===== src/rtl/imm_pkg.sv =====
// Shared constants for the registered RISC-V immediate generator: opcodes,
// shift funct3 codes, format encodings, occupancy states and the XLEN check.
package imm_pkg;

  localparam logic [6:0] OPC_LOAD   = 7'b0000011;
  localparam logic [6:0] OPC_OP_IMM = 7'b0010011;
  localparam logic [6:0] OPC_JALR   = 7'b1100111;
  localparam logic [6:0] OPC_STORE  = 7'b0100011;
  localparam logic [6:0] OPC_BRANCH = 7'b1100011;
  localparam logic [6:0] OPC_LUI    = 7'b0110111;
  localparam logic [6:0] OPC_AUIPC  = 7'b0010111;
  localparam logic [6:0] OPC_JAL    = 7'b1101111;
  localparam logic [6:0] OPC_OP     = 7'b0110011;

  localparam logic [2:0] F3_SLL = 3'b001;
  localparam logic [2:0] F3_SRX = 3'b101;

  typedef enum logic [2:0] {
    FMT_NONE  = 3'd0,
    FMT_I     = 3'd1,
    FMT_S     = 3'd2,
    FMT_B     = 3'd3,
    FMT_U     = 3'd4,
    FMT_J     = 3'd5,
    FMT_SHAMT = 3'd6,
    FMT_ILL   = 3'd7
  } fmt_e;

  typedef enum logic [1:0] {
    CNT_EMPTY   = 2'd0,
    CNT_PARTIAL = 2'd1,
    CNT_FULL    = 2'd2
  } cnt_state_e;

  function automatic bit xlen_legal(input int xlen);
    return (xlen == 32) || (xlen == 64);
  endfunction

  function automatic bit depth_legal(input int depth);
    return (depth >= 2) && ((depth & (depth - 1)) == 0);
  endfunction

endpackage


===== src/rtl/imm_extract.sv =====
// Combinational immediate/format decoder for one 32-bit RISC-V instruction.
// Every format is first assembled as a sign-correct 32-bit value, then widened.
module imm_extract
  import imm_pkg::*;
#(
  parameter int XLEN = 32
) (
  input  logic [31:0]     inst,
  output logic [XLEN-1:0] imm,
  output fmt_e            fmt
);

  localparam int SH_W = (XLEN == 64) ? 6 : 5;

  logic [6:0]  opcode;
  logic [2:0]  funct3;
  logic [31:0] raw;

  assign opcode = inst[6:0];
  assign funct3 = inst[14:12];

  always_comb begin
    raw = '0;
    fmt = FMT_ILL;
    case (opcode)
      OPC_LOAD, OPC_JALR: begin
        raw = {{20{inst[31]}}, inst[31:20]};
        fmt = FMT_I;
      end
      OPC_OP_IMM: begin
        if (funct3 == F3_SLL || funct3 == F3_SRX) begin
          // bit 31 of raw stays clear, so the widening below zero-extends
          raw = 32'(inst[20 +: SH_W]);
          fmt = FMT_SHAMT;
        end else begin
          raw = {{20{inst[31]}}, inst[31:20]};
          fmt = FMT_I;
        end
      end
      OPC_STORE: begin
        raw = {{20{inst[31]}}, inst[31:25], inst[11:7]};
        fmt = FMT_S;
      end
      OPC_BRANCH: begin
        raw = {{19{inst[31]}}, inst[31], inst[7], inst[30:25], inst[11:8], 1'b0};
        fmt = FMT_B;
      end
      OPC_LUI, OPC_AUIPC: begin
        raw = {inst[31:12], 12'b0};
        fmt = FMT_U;
      end
      OPC_JAL: begin
        raw = {{11{inst[31]}}, inst[31], inst[19:12], inst[20], inst[30:21], 1'b0};
        fmt = FMT_J;
      end
      OPC_OP: begin
        raw = '0;
        fmt = FMT_NONE;
      end
      default: begin
        raw = '0;
        fmt = FMT_ILL;
      end
    endcase
  end

  assign imm = XLEN'($signed(raw));

endmodule


===== src/rtl/imm_gen_pipe.sv =====
// Registered immediate generator: decode on push, DEPTH-entry in-order result FIFO.
// Optional macro IMM_GEN_ILL_CHECK_EN adds a stored illegal-opcode flag driving ill_out.
module imm_gen_pipe
  import imm_pkg::*;
#(
  parameter int XLEN  = 32,
  parameter int DEPTH = 2,
  parameter int TAG_W = 4
) (
  input  logic             clk,
  input  logic             reset_n,
  input  logic             in_valid,
  output logic             in_ready,
  input  logic [31:0]      in_inst,
  input  logic [TAG_W-1:0] in_tag,
  output logic             out_valid,
  input  logic             out_ready,
  output logic [XLEN-1:0]  imm_out,
  output logic [2:0]       fmt_out,
  output logic [TAG_W-1:0] tag_out,
  output logic             ill_out
);

  localparam int PTR_W = $clog2(DEPTH);
  localparam int CNT_W = PTR_W + 1;

  if (!xlen_legal(XLEN)) begin : g_bad_xlen
    $error("imm_gen_pipe: XLEN must be 32 or 64");
  end
  if (!depth_legal(DEPTH)) begin : g_bad_depth
    $error("imm_gen_pipe: DEPTH must be a power of two and at least 2");
  end

  logic [XLEN-1:0]  ext_imm;
  fmt_e             ext_fmt;

  logic [XLEN-1:0]  imm_mem [DEPTH];
  fmt_e             fmt_mem [DEPTH];
  logic [TAG_W-1:0] tag_mem [DEPTH];

  logic [PTR_W-1:0] wr_ptr_reg;
  logic [PTR_W-1:0] rd_ptr_reg;
  logic [PTR_W-1:0] head_idx;
  logic [CNT_W-1:0] count_reg;
  logic [CNT_W-1:0] count_next;
  cnt_state_e       state_reg;
  cnt_state_e       state_next;

  logic             push;
  logic             pop;
  logic [DEPTH-1:0] wr_en;

  imm_extract #(
    .XLEN(XLEN)
  ) u_extract (
    .inst(in_inst),
    .imm (ext_imm),
    .fmt (ext_fmt)
  );

  assign out_valid = (state_reg != CNT_EMPTY);
  assign pop       = out_valid && out_ready;
  assign in_ready  = (state_reg != CNT_FULL) || pop;
  assign push      = in_valid && in_ready;

  // When empty, the slot just behind rd_ptr still holds the last popped entry.
  assign head_idx = (state_reg == CNT_EMPTY) ? (rd_ptr_reg - PTR_W'(1)) : rd_ptr_reg;

  for (genvar gi = 0; gi < DEPTH; gi++) begin : g_wr_en
    assign wr_en[gi] = push && (wr_ptr_reg == PTR_W'(gi));
  end

  always_ff @(posedge clk or negedge reset_n) begin
    if (!reset_n) begin
      for (int i = 0; i < DEPTH; i++) begin
        imm_mem[i] <= '0;
        fmt_mem[i] <= FMT_NONE;
        tag_mem[i] <= '0;
      end
    end else begin
      for (int i = 0; i < DEPTH; i++) begin
        if (wr_en[i]) begin
          imm_mem[i] <= ext_imm;
          fmt_mem[i] <= ext_fmt;
          tag_mem[i] <= in_tag;
        end
      end
    end
  end

  assign imm_out = imm_mem[head_idx];
  assign fmt_out = fmt_mem[head_idx];
  assign tag_out = tag_mem[head_idx];

`ifdef IMM_GEN_ILL_CHECK_EN
  logic ill_mem [DEPTH];

  always_ff @(posedge clk or negedge reset_n) begin
    if (!reset_n) begin
      for (int i = 0; i < DEPTH; i++) begin
        ill_mem[i] <= 1'b0;
      end
    end else begin
      for (int i = 0; i < DEPTH; i++) begin
        if (wr_en[i]) begin
          ill_mem[i] <= (ext_fmt == FMT_ILL);
        end
      end
    end
  end

  assign ill_out = ill_mem[head_idx];
`else
  assign ill_out = 1'b0;
`endif

  always_ff @(posedge clk or negedge reset_n) begin
    if (!reset_n) begin
      state_reg  <= CNT_EMPTY;
      count_reg  <= '0;
      wr_ptr_reg <= '0;
      rd_ptr_reg <= '0;
    end else begin
      state_reg <= state_next;
      count_reg <= count_next;
      if (push) begin
        wr_ptr_reg <= wr_ptr_reg + PTR_W'(1);
      end
      if (pop) begin
        rd_ptr_reg <= rd_ptr_reg + PTR_W'(1);
      end
    end
  end

  always_comb begin
    state_next = state_reg;
    count_next = count_reg;
    case (state_reg)
      CNT_EMPTY: begin
        if (push) begin
          count_next = CNT_W'(1);
          state_next = CNT_PARTIAL;
        end
      end
      CNT_PARTIAL: begin
        if (push && !pop) begin
          count_next = count_reg + CNT_W'(1);
          state_next = (count_reg == CNT_W'(DEPTH - 1)) ? CNT_FULL : CNT_PARTIAL;
        end else if (pop && !push) begin
          count_next = count_reg - CNT_W'(1);
          state_next = (count_reg == CNT_W'(1)) ? CNT_EMPTY : CNT_PARTIAL;
        end
      end
      CNT_FULL: begin
        // push with pop keeps the buffer full; pop alone drops to partial
        if (pop && !push) begin
          count_next = count_reg - CNT_W'(1);
          state_next = CNT_PARTIAL;
        end
      end
      default: begin
        state_next = CNT_EMPTY;
        count_next = '0;
      end
    endcase
  end

endmodule


===== config.mk =====
export PLATFORM = ihp-sg13g2
export DESIGN_NAME = imm_gen_pipe
export DESIGN_NICKNAME = d
export VERILOG_FILES = /design/src/rtl/imm_pkg.sv /design/src/rtl/imm_extract.sv /design/src/rtl/imm_gen_pipe.sv
export SDC_FILE = /design/constraint.sdc
export NUM_CORES = 1
export LEC_CHECK = 0
export BUFFER_PORTS_ARGS = -buffer_cell sg13g2_buf_4
export CORE_ASPECT_RATIO = 0.75
export CORE_MARGIN = 22
export CORE_UTILIZATION = 25
export CTS_BUF_LIST = sg13g2_buf_2 sg13g2_buf_4 sg13g2_buf_8
export CTS_CLUSTER_DIAMETER = 120
export CTS_CLUSTER_SIZE = 7
export DETAILED_ROUTE_END_ITERATION = 8
export PLACE_DENSITY = 0.46
export SKIP_CTS_REPAIR_TIMING = 1
export SLEW_MARGIN = 25
export SYNTH_ARGS = -nofsm -noshare
export SYNTH_HDL_FRONTEND = slang
export SYNTH_SLANG_ARGS = --single-unit

===== constraint.sdc =====
create_clock -name clk -period 1.7 [get_ports clk]
set_input_delay 0.17 -clock clk [delete_from_list [all_inputs] [get_ports clk]]
set_output_delay 0.17 -clock clk [all_outputs]
set_load 0.005 [all_outputs]

# Word-level counts from Yosys, hierarchy flattened
# Cells that the tools add are included.
# op_classes
add_sub_neg,5
mul,0
div_mod_pow,0
order_cmp,1
n_eq_ne,18
shift,0
muxes,24
bitwise,2
reduce_logical,15
# ops
cell,count
32-bit one-hot mux with 6 select lines,1
32-bit two-way mux,4
"7-bit by 6-bit == test with 1-bit output, second input constant",3
"7-bit == test, second input constant",3
3-bit one-hot mux with 7 select lines,1
"7-bit by 5-bit == test with 1-bit output, second input constant",2
2-bit two-way mux,7
3-bit two-way mux,4
4-bit two-way mux,3
2-bit one-hot mux with 3 select lines,2
"7-bit by 2-bit == test with 1-bit output, second input constant",1
1-bit logical AND,6
"2-bit != test, second input constant",3
"2-bit by 1-bit == test with 1-bit output, second input constant",2
2-bit OR reduction,2
"3-bit by 1-bit == test with 1-bit output, second input constant",1
"3-bit == test, second input constant",1
"3-bit != test, second input constant",1
3-bit AND reduction,1
"1-bit adder, second input constant",2
"2-bit by 1-bit adder with 2-bit output, second input constant",1
"2-bit == test, second input constant",1
"2-bit >= comparator, second input constant",1
1-bit zero test,2
other kinds (8),10
# totals
reg_bits,84
latchBits,0
mem_bits_rw,0
rom_bits,0
input_bits,40
word_cells,75
mem_count,0

# Depth between registers and ports, before layout
# Gate-level depths: netlist of the first run.
# depth
word_depth,9
mapped_depth,9
mapped_depth_nobuf,5

# Cells and area by module
# Synthesis of the first run repeated with hierarchy kept, for this count alone.
# hier_totals
cells_unflattened,349
hier_area_um2,7812.5
# modules_own_cells
module,instances,cells_per_inst,area_per_inst_um2,seq_area_each_um2
imm_gen_pipe,1,264,6912.8,4115.1
imm_extract,1,85,899.7,0.0

# Worst setup path after synthesis of the first run
# No wires, ideal clock.
# synth_timing
path_type,input to register
startpoint,input in_inst[2]
endpoint,register imm_mem[28] (netlist name)
arrival_time_ps,946
required_time_ps,1582
path_slack_ps,636
stages,9
n_path_buf,4
cell_sequence,buf_8 nor2_1 and4_1 buf_2 nor3_2 buf_8 buf_8 o21ai_1 mux2_1
# synth_between
elab_chain_cells,3
# synth_lines
element,line,text
from (decl),imm_gen_pipe.sv:14,"input logic [31:0] in_inst,"
"7-bit by 6-bit == test with 1-bit output, or another cell as far along",imm_extract.sv:25,case (opcode)
2-bit OR reduction,imm_extract.sv:25,
32-bit one-hot mux with 6 select lines *,imm_extract.sv:25,
"to (signal, indexed assignment)",imm_gen_pipe.sv:83,imm_mem[i] <= ext_imm;
to (decl),imm_gen_pipe.sv:37,logic [XLEN-1:0] imm_mem [DEPTH];
# Every way passes the cells marked *; elsewhere a longest branch is shown, timed or not.
# A chain may end at the register's enable or synchronous reset.

# Worst setup path after layout of the first run
# layout_timing
startpoint,register state_reg[1]
endpoint,output imm_out[10]
# layout_between
elab_chain_cells,6
# layout_lines
element,line,text
from (decl),imm_gen_pipe.sv:46,cnt_state_e state_reg;
from (signal assigned),imm_gen_pipe.sv:124,state_reg <= state_next;
2-bit zero test,imm_gen_pipe.sv:67,assign head_idx = (state_reg == CNT_EMPTY) ? (rd_ptr_reg - PTR_W'(1)) : rd_ptr_reg;
1-bit two-way mux,imm_gen_pipe.sv:67,
1-bit inverter with 2-bit output (not written as such),imm_gen_pipe.sv:91,assign imm_out = imm_mem[head_idx];
32-bit two-way mux (not written as such) (3 in series),imm_gen_pipe.sv:91,
to (decl),imm_gen_pipe.sv:18,"output logic [XLEN-1:0] imm_out,"
# No other way between the ends. The select of a mux whose other input is x is not followed.

==> results of run 1 <==
## metrics by stage
stage	worst slack [ns]	cell area, um2	utilization
after global placement	0.218	9030	0.291
after detailed placement	0.231	9030	0.291
final	0.168	9510	0.307
after CTS	-0.00225	9500	0.306
after global routing	-0.00142	9510	0.307
after floorplan	0.636	7890	-
## worst reg2reg max path, delay by kind of cell (launching register included)
family	cells	stage delay, ns
flip-flops	1	0.24
AND/OR/NAND/NOR	3	0.37
multiplexers	1	0.21
buffers and inverters	3	0.51
## report_power, final
part	switching (mW)	internal, mW
logic	1.06	1.45
registers	0.167	3.35
clock network	0.531	0.749
## worst max-delay path by stage
stage / to / cells past startpoint / slack (ns)
floorplan: imm_mem[28] / 9 / 0.64
global placement: imm_mem[11] / 7 / 0.22
detailed placement: imm_mem[11] / 7 / 0.23
CTS: imm_out[22] / 6 / -0.002
global route: imm_out[10] / 6 / -0.001
finish: imm_out[10] / 6 / 0.17
## area by class of cell
class	count	area (um2)
tie cells	1	7.26
repair buffers	136	1620
multi-input cells	269	3220
inverters	15	81.6
fillers	2036	21500
clock inverters	12	65.3
clock buffers	17	401
flip-flops and latches	84	4120
## routing by layer
layer / part of all wire / up-vias
Metal3: 0.53 / 18
Metal2: 0.47 / 1477
Metal4: 0.0029 / 0
Metal5: 0 / -
Metal1: - / 1709
## cell usage in the layout (no fill, tap or decap), drive strengths merged, types with 2 or more instances in the layout
| cell type | Yosys | routed |
|---|---|---|
| xnor2 | 3 | 3 |
| a22oi | 15 | 15 |
| o21ai | 38 | 38 |
| inv | 15 | 27 |
| nand2 | 42 | 42 |
| nand2b | 5 | 5 |
| nand3 | 4 | 4 |
| nand3b | 3 | 3 |
| dfrbpq | 84 | 84 |
| nor4 | 4 | 4 |
| nor2b | 13 | 13 |
| a221oi | 3 | 3 |
| buf | 32 | 153 |
| mux2 | 82 | 82 |
| or3 | 2 | 2 |
| and2 | 3 | 3 |
| nor3 | 7 | 7 |
| a21oi | 15 | 15 |
| nor2 | 24 | 24 |
## kinds of logic (layout without fill, tap and decap cells)
logic type	Yosys count	after routing	synth area share
DFF	84	84	0.522
other	1	1	0.000920
AOI/OAI and AO/OA	72	72	0.0887
buffers and inverters	47	180	0.0692
muxes	82	82	0.189
and+or+nand+nor	111	111	0.123
xor gates and xnor gates	4	4	0.00736
==> run metrics, run 1 <==
Most Used Layer, Global Route Metal2; die width 249 um; max-cap check violation count 0; Core ar. 31,000 um2; 1st-iter DRT viols 88; Least-Margin Pin Slew 0.323 ns; CP Buf/Inv Count 3; post-synthesis cell count 401; status complete, but fails checks; max reg flops 64; CTS Sinks 84; dpl cells 505; Largest regs imm_mem x64, tag_mem x8, fmt_mem x6; Final TNS setup 0 ns; Ys Warns 1; Row Count 40; count leader, synth dfrbpq_1; FMAX 653 MHz; CTS tree done; CP Launch Point state_reg[1]; register bank with the most flops imm_mem; sequential fraction of the synthesis area 0.522; crit-path cells nor2_1, xnor2_1, buf_2, buf_2, mux2_1, buf_4; max-fanout violation count 1; Critical Path AT 1.36 ns; share of layout cells above drive strength 1 0.223; HP Start in_inst[19]; R2R Setup Slk 0.26 ns; Slowest-stage cell, CP dfrbpq_1; gp weighted congestion 0.529; Setup crit end kind primary output; first-pass GRT wire length 25,800 um; grt Metal4 use 0; H-tree level count 4; largest cells by area after synthesis dfrbpq_1 (52%), mux2_1 (19%), o21ai_1 (4.4%); remaining antenna violation count after routing 0; Worst EP required 1.53 ns; clock skew 0.00314 ns; Synth top area share 0.522; CP max stage delay 0.22 ns; Syn Nets 441; register bit total from synthesis 84; Metal2 usage 0.0983; final WL 17,100 um; tap cell count 0; Mapped Area 7890 um2; via count 3,204; routing usage on Metal3 0.0911; Tot Pwr 7.31 mW; failing checks max-fanout violations; # DRC 0; min cycle time layout 1.53 ns; Clock Latency Late Sink 0.23 ns; slew margin rel. 0.871; largest net degree at the start of global routing 17; total global-route track usage 0.0473; RSZ-0062 raised after global routing yes; r2r endpoint imm_mem[11]; Static Leak 1400 nW; WHS 0.116 ns; CP most frequent cell buf_2; Routed Metal4 length 50 um; die area 49,300 um2; die height 198 um; Clk Tree Root Cell buf_8; # nets final 564; syn avg cell area 19.7 um2; io pins 82; clock slew at the register clock pins of the worst setup and hold paths 0.03 ns; Hold Path Sink imm_mem[51]; crit start category register; antenna violations before repair 0; family with the most delay on the worst path buffers and inverters; main flop type after synthesis dfrbpq_1; DRT Metal2 WL 8040 um; Peak VDD IR 7.04 mV; Initial Utilization 0.255; power density over the cells 768 nW/um2; I/O Buffers 80; Distinct cells, synth 34; final slew viol count 0; Syn-to-layout area delta 20.5%; Synth top cells by count dfrbpq_1 (84), mux2_1 (81), nand2_1 (41), o21ai_1 (38), nor2_1 (24); # setup viols final 0; FF-to-FF path depth 7; Synth area leader dfrbpq_1; Hold Path Class primary input to register; Cells on Worst Hold Path 3; Tcrit/Tclk final 0.901; via/cell ratio 6.00; WS Path Type register to primary output; Final Instance Count excl. Fillers 534; DR WL Metal3 9010 um; drt wl/cell 32.0 um; maximum fanout along the worst path 8; global route overflow 0; Pre-Repair DR Iteration Count 4; cts bufs inserted 17; vias in the first global route 3,630; HPWL after DPL 13,800 um; CTS Buffer Depth 2; Final Hold Violating Endpoints 0; origin of the critical flop-to-flop path state_reg[1]; # diodes 0
Note: power is estimated with default switching activity, not from simulation.
==> run 2, diff against run 1 <==
BUFFER_PORTS_ARGS = -buffer_cell sg13g2_buf_2   (was -buffer_cell sg13g2_buf_4)
CTS_CLUSTER_DIAMETER = 80   (was 120)
==> run 2 against run 1 <==
Against the previous run: clock-buffer cell count is the same; the run still ends with max-fanout violations unresolved; power decreased by 2.4%; die area is the same; flip-flop and latch count is the same; global-route usage barely moved; via count grew 0.37%; critical path type unchanged; worst hold slack better by 0.0034 ns; clock skew fell by 0.0013 ns; combinational power fell by 8%; utilization decreased by 1.3 points.
==> run metrics, run 2 (synthesis gave the netlist of run 1 again) <==
status complete, but fails checks; failing checks max-fanout violations; Cells on Worst Hold Path 3; CP max stage delay 0.22 ns; largest net degree at the start of global routing 17; Hold Path Class primary input to register; # diodes 0; die area 49,300 um2; WS Path Type register to primary output; register bank with the most flops imm_mem; # DRC 0; Worst EP required 1.53 ns; HP Start in_inst[19]; FF-to-FF path depth 9; die height 198 um; final WL 17,100 um; RSZ-0062 raised after global routing yes; Initial Utilization 0.255; DRT Metal2 WL 8010 um; via count 3,216; crit-path cells nor2_1, xnor2_1, buf_4, buf_1, mux2_1, buf_2; Peak VDD IR 8.93 mV; fill count 2,061; FMAX 648 MHz; antenna violations before repair 0; commonest non-fill, non-tap cells in the layout buf_2 (89), dfrbpq_1 (84), mux2_1 (81), nand2_1 (41), buf_1 (41); HPWL after DPL 13,600 um; Largest regs imm_mem x64, tag_mem x8, fmt_mem x6; Final Hold Violating Endpoints 0; remaining antenna violation count after routing 0; clock slew at the register clock pins of the worst setup and hold paths 0.03 ns; CTS Sinks 84; max reg flops 64; total global-route track usage 0.0473; origin of the critical flop-to-flop path state_reg[1]; via/cell ratio 6.02; global route overflow 0; power density over the cells 783 nW/um2; H-tree level count 4; Static Leak 1420 nW; share of layout cells above drive strength 1 0.225; most common cell after layout, fill and taps aside buf_2; vias in the first global route 3,571; io pins 82; tap cell count 0; gp weighted congestion 0.530; Tot Pwr 7.13 mW; Setup crit end kind primary output; Pre-Repair DR Iteration Count 4; final slew viol count 0; max-fanout violation count 1; drt wl/cell 32.1 um; DP Area 8620 um2; CP Launch Point state_reg[0]; I/O Buffers 80; Syn-to-layout area delta 15.5%; Least-Margin Pin Slew 0.418 ns; clock skew 0.00189 ns; # setup viols final 0; CTS tree done; 1st-iter DRT viols 119; slew margin rel. 0.833; Slowest-stage cell, CP mux2_1; Core ar. 31,000 um2; min cycle time layout 1.54 ns; Tcrit/Tclk final 0.907; # nets final 564; cts bufs inserted 17; Row Count 40; DR WL Metal3 9020 um; fin area 9110 um2; CTS Buffer Depth 2; first-pass GRT wire length 25,600 um; Routed Metal4 length 97 um; max-cap check violation count 0; maximum fanout along the worst path 8; die width 249 um; crit start category register; Clock Latency Late Sink 0.23 ns; Clk Tree Root Cell buf_8; Critical Path AT 1.37 ns
-- run 2: routing by layer --
metal / global-route usage / vias to the layer above / part of all wire
Metal1: - / 1710 / -
Metal2: 0.0974 / 1488 / 0.47
Metal3: 0.0917 / 18 / 0.53
Metal4: 0 / 0 / 0.0057
Metal5: 0 / - / 0
-- run 2: through the flow --
step / cells / setup slack (ns) / hold WS [ns] / TNS (ns) / util
after floorplan: 401 / 0.636 / 0.262 / 0 / -
after global placement: 504 / 0.198 / 0.272 / 0 / 0.278
after detailed placement: 504 / 0.194 / 0.277 / 0 / 0.278
after CTS: 533 / -0.0725 / 0.100 / -0.395 / 0.293
after global routing: 534 / -0.00326 / 0.0996 / -0.00326 / 0.294
final: 534 / 0.157 / 0.120 / 0 / 0.294
-- run 2: power breakdown --
group,switching [mW],internal [mW]
sequential,0.165,3.35
combinational,1.05,1.27
clock,0.545,0.749
total,1.76,5.37
-- run 2: final timing paths --
kind	slack, ns	end
max in group asynchronous	0.94	imm_mem[47]
worst min-delay path	0.12	imm_mem[51]
worst min register to register	0.28	imm_mem[2]
min in group asynchronous	0.20	fmt_mem[3]
worst max register to register	0.28	imm_mem[3]
worst max-delay path	0.16	fmt_out[0]
-- run 2: worst max-delay path, delay by kind of cell, from the launching register on --
kind / cells / cell delay, ns
buf+inv: 3 / 0.44
mux: 1 / 0.22
flops: 1 / 0.18
xor+xnor: 1 / 0.17
simple gates: 1 / 0.14
-- run 2: final cells by class --
type	count	area, um2	area share
Clock buffer	17	401	0.0440
Timing Repair Buffer	136	1220	0.134
Multi-Input combinational cell	269	3220	0.354
Clock inverter	12	65.3	0.00717
Sequential cell	84	4120	0.452
Inverter	15	81.6	0.00896
Tie cell	1	7.26	0.000797
==> run 3, diff against run 2 <==
CORE_ASPECT_RATIO = 0.6   (was 0.75)
PLACE_DENSITY = not set   (was 0.46)
SKIP_LAST_GASP = 1   (was not set)
==> run 3 against run 2 <==
Against the previous run: worst hold slack lost 0.0013 ns; combinational power shrank 2%; maximum frequency shrank 1.9%; power shrank 0.31%; utilization shrank 0.30 points; highest routed layer unchanged; routed wire length shrank 0.53%; global-route usage shrank 0.062 points; die area grew 0.71%; worst setup slack lost 0.030 ns; the flow still finishes with violations (max-fanout violations).
==> run metrics, run 3 (synthesis gave the netlist of run 1 again) <==
dpl cells 502; Core ar. 31,200 um2; Static Leak 1420 nW; Hold Path Class primary input to register; CTS Sinks 84; Cells on Worst Hold Path 3; cts bufs inserted 17; Setup crit end kind primary output; Peak VDD IR 35.1 mV; Pre-Repair DR Iteration Count 4; DP Area 8590 um2; Critical Path AT 1.40 ns; Clock Latency Late Sink 0.23 ns; crit start category register; drt wl/cell 32.1 um; Final Hold Violating Endpoints 0; power density over the cells 784 nW/um2; Tot Pwr 7.11 mW; pre-CTS WS 0.175 ns; failing checks max-fanout violations; FMAX 636 MHz; I/O Buffers 80; clock skew 0.00549 ns; # setup viols final 0; WS Path Type register to primary output; final slew viol count 0; H-tree level count 4; io pins 82; # diodes 0; 1st-iter DRT viols 154; Clk Tree Root Cell buf_8; Final Instance Count excl. Fillers 531; Row Count 36; tap cell count 0; via/cell ratio 6.04; min cycle time layout 1.57 ns; global route overflow 0; clock slew at the register clock pins of the worst setup and hold paths 0.03 ns; CTS Buffer Depth 2; vias in the first global route 3,634; via count 3,209; Worst EP required 1.53 ns; maximum fanout along the worst path 8; Least-Margin Pin Slew 0.354 ns; slew margin rel. 0.859; register bank with the most flops imm_mem; Largest regs imm_mem x64, tag_mem x8, fmt_mem x6; die width 273 um; final core utilization 0.291; first-pass GRT wire length 25,700 um; FF-to-FF path depth 9; Final TNS setup 0 ns; status complete, but fails checks; gp weighted congestion 0.509; remaining antenna violation count after routing 0; max-fanout violation count 1; # nets final 561; max-cap check violation count 0; share of layout cells above drive strength 1 0.228; PnR worst setup slack 0.127 ns; WHS 0.118 ns; most common cell after layout, fill and taps aside buf_2; RSZ-0062 raised after global routing no; CTS tree done; fin area 9070 um2; total global-route track usage 0.0466; largest net degree at the start of global routing 17; die area 49,600 um2; commonest non-fill, non-tap cells in the layout buf_2 (92), dfrbpq_1 (84), mux2_1 (81), nand2_1 (41); final WL 17,000 um; # DRC 0; Syn-to-layout area delta 14.9%; die height 182 um; HPWL after DPL 13,600 um; antenna violations before repair 0; max reg flops 64; Initial Utilization 0.253; Tcrit/Tclk final 0.925
## run 3: area by class of cell
| type | instances | area [um2] |
|---|---|---|
| Fill cell | 2086 | 22100 |
| Sequential cell | 84 | 4120 |
| Multi-Input combinational cell | 269 | 3220 |
| Timing Repair Buffer | 133 | 1170 |
| Clock buffer | 17 | 401 |
| Inverter | 15 | 81.6 |
| Clock inverter | 12 | 65.3 |
| Tie cell | 1 | 7.26 |
## run 3: final timing paths
path	endpoint	from	slack, ns
worst max-delay path	imm_out[15]	state_reg[1]	0.13
worst min-delay path	imm_mem[51]	in_inst[19]	0.12
worst max register to register	imm_mem[49]	state_reg[1]	0.27
worst min register to register	fmt_mem[0]	fmt_mem[0]	0.29
max in group asynchronous	tag_mem[6]	reset_n	0.99
min in group asynchronous	imm_mem[63]	reset_n	0.18
## run 3: worst max-delay path, stage by stage (launching register included)
cell,delay (ns)
dfrbpq_1,0.22
nor2_2,0.10
xnor2_1,0.19
buf_1,0.15
buf_4,0.14
buf_1,0.14
nand2_1,0.08
o21ai_1,0.05
buf_2,0.11
## run 3: routing by layer
| layer | vias up | track usage | wire length (um) |
|---|---|---|---|
| Metal1 | 1704 | - | - |
| Metal2 | 1489 | 0.0987 | 8230 |
| Metal3 | 16 | 0.0884 | 8730 |
| Metal4 | 0 | 0 | 76 |
| Metal5 | - | 0 | 0 |
## run 3: power by group
group | switching (mW) | internal [mW] | total (mW)
Sequential | 0.166 | 3.35 | 3.52
Combinational | 1.04 | 1.24 | 2.28
Clock | 0.568 | 0.750 | 1.32
Total | 1.77 | 5.34 | 7.11
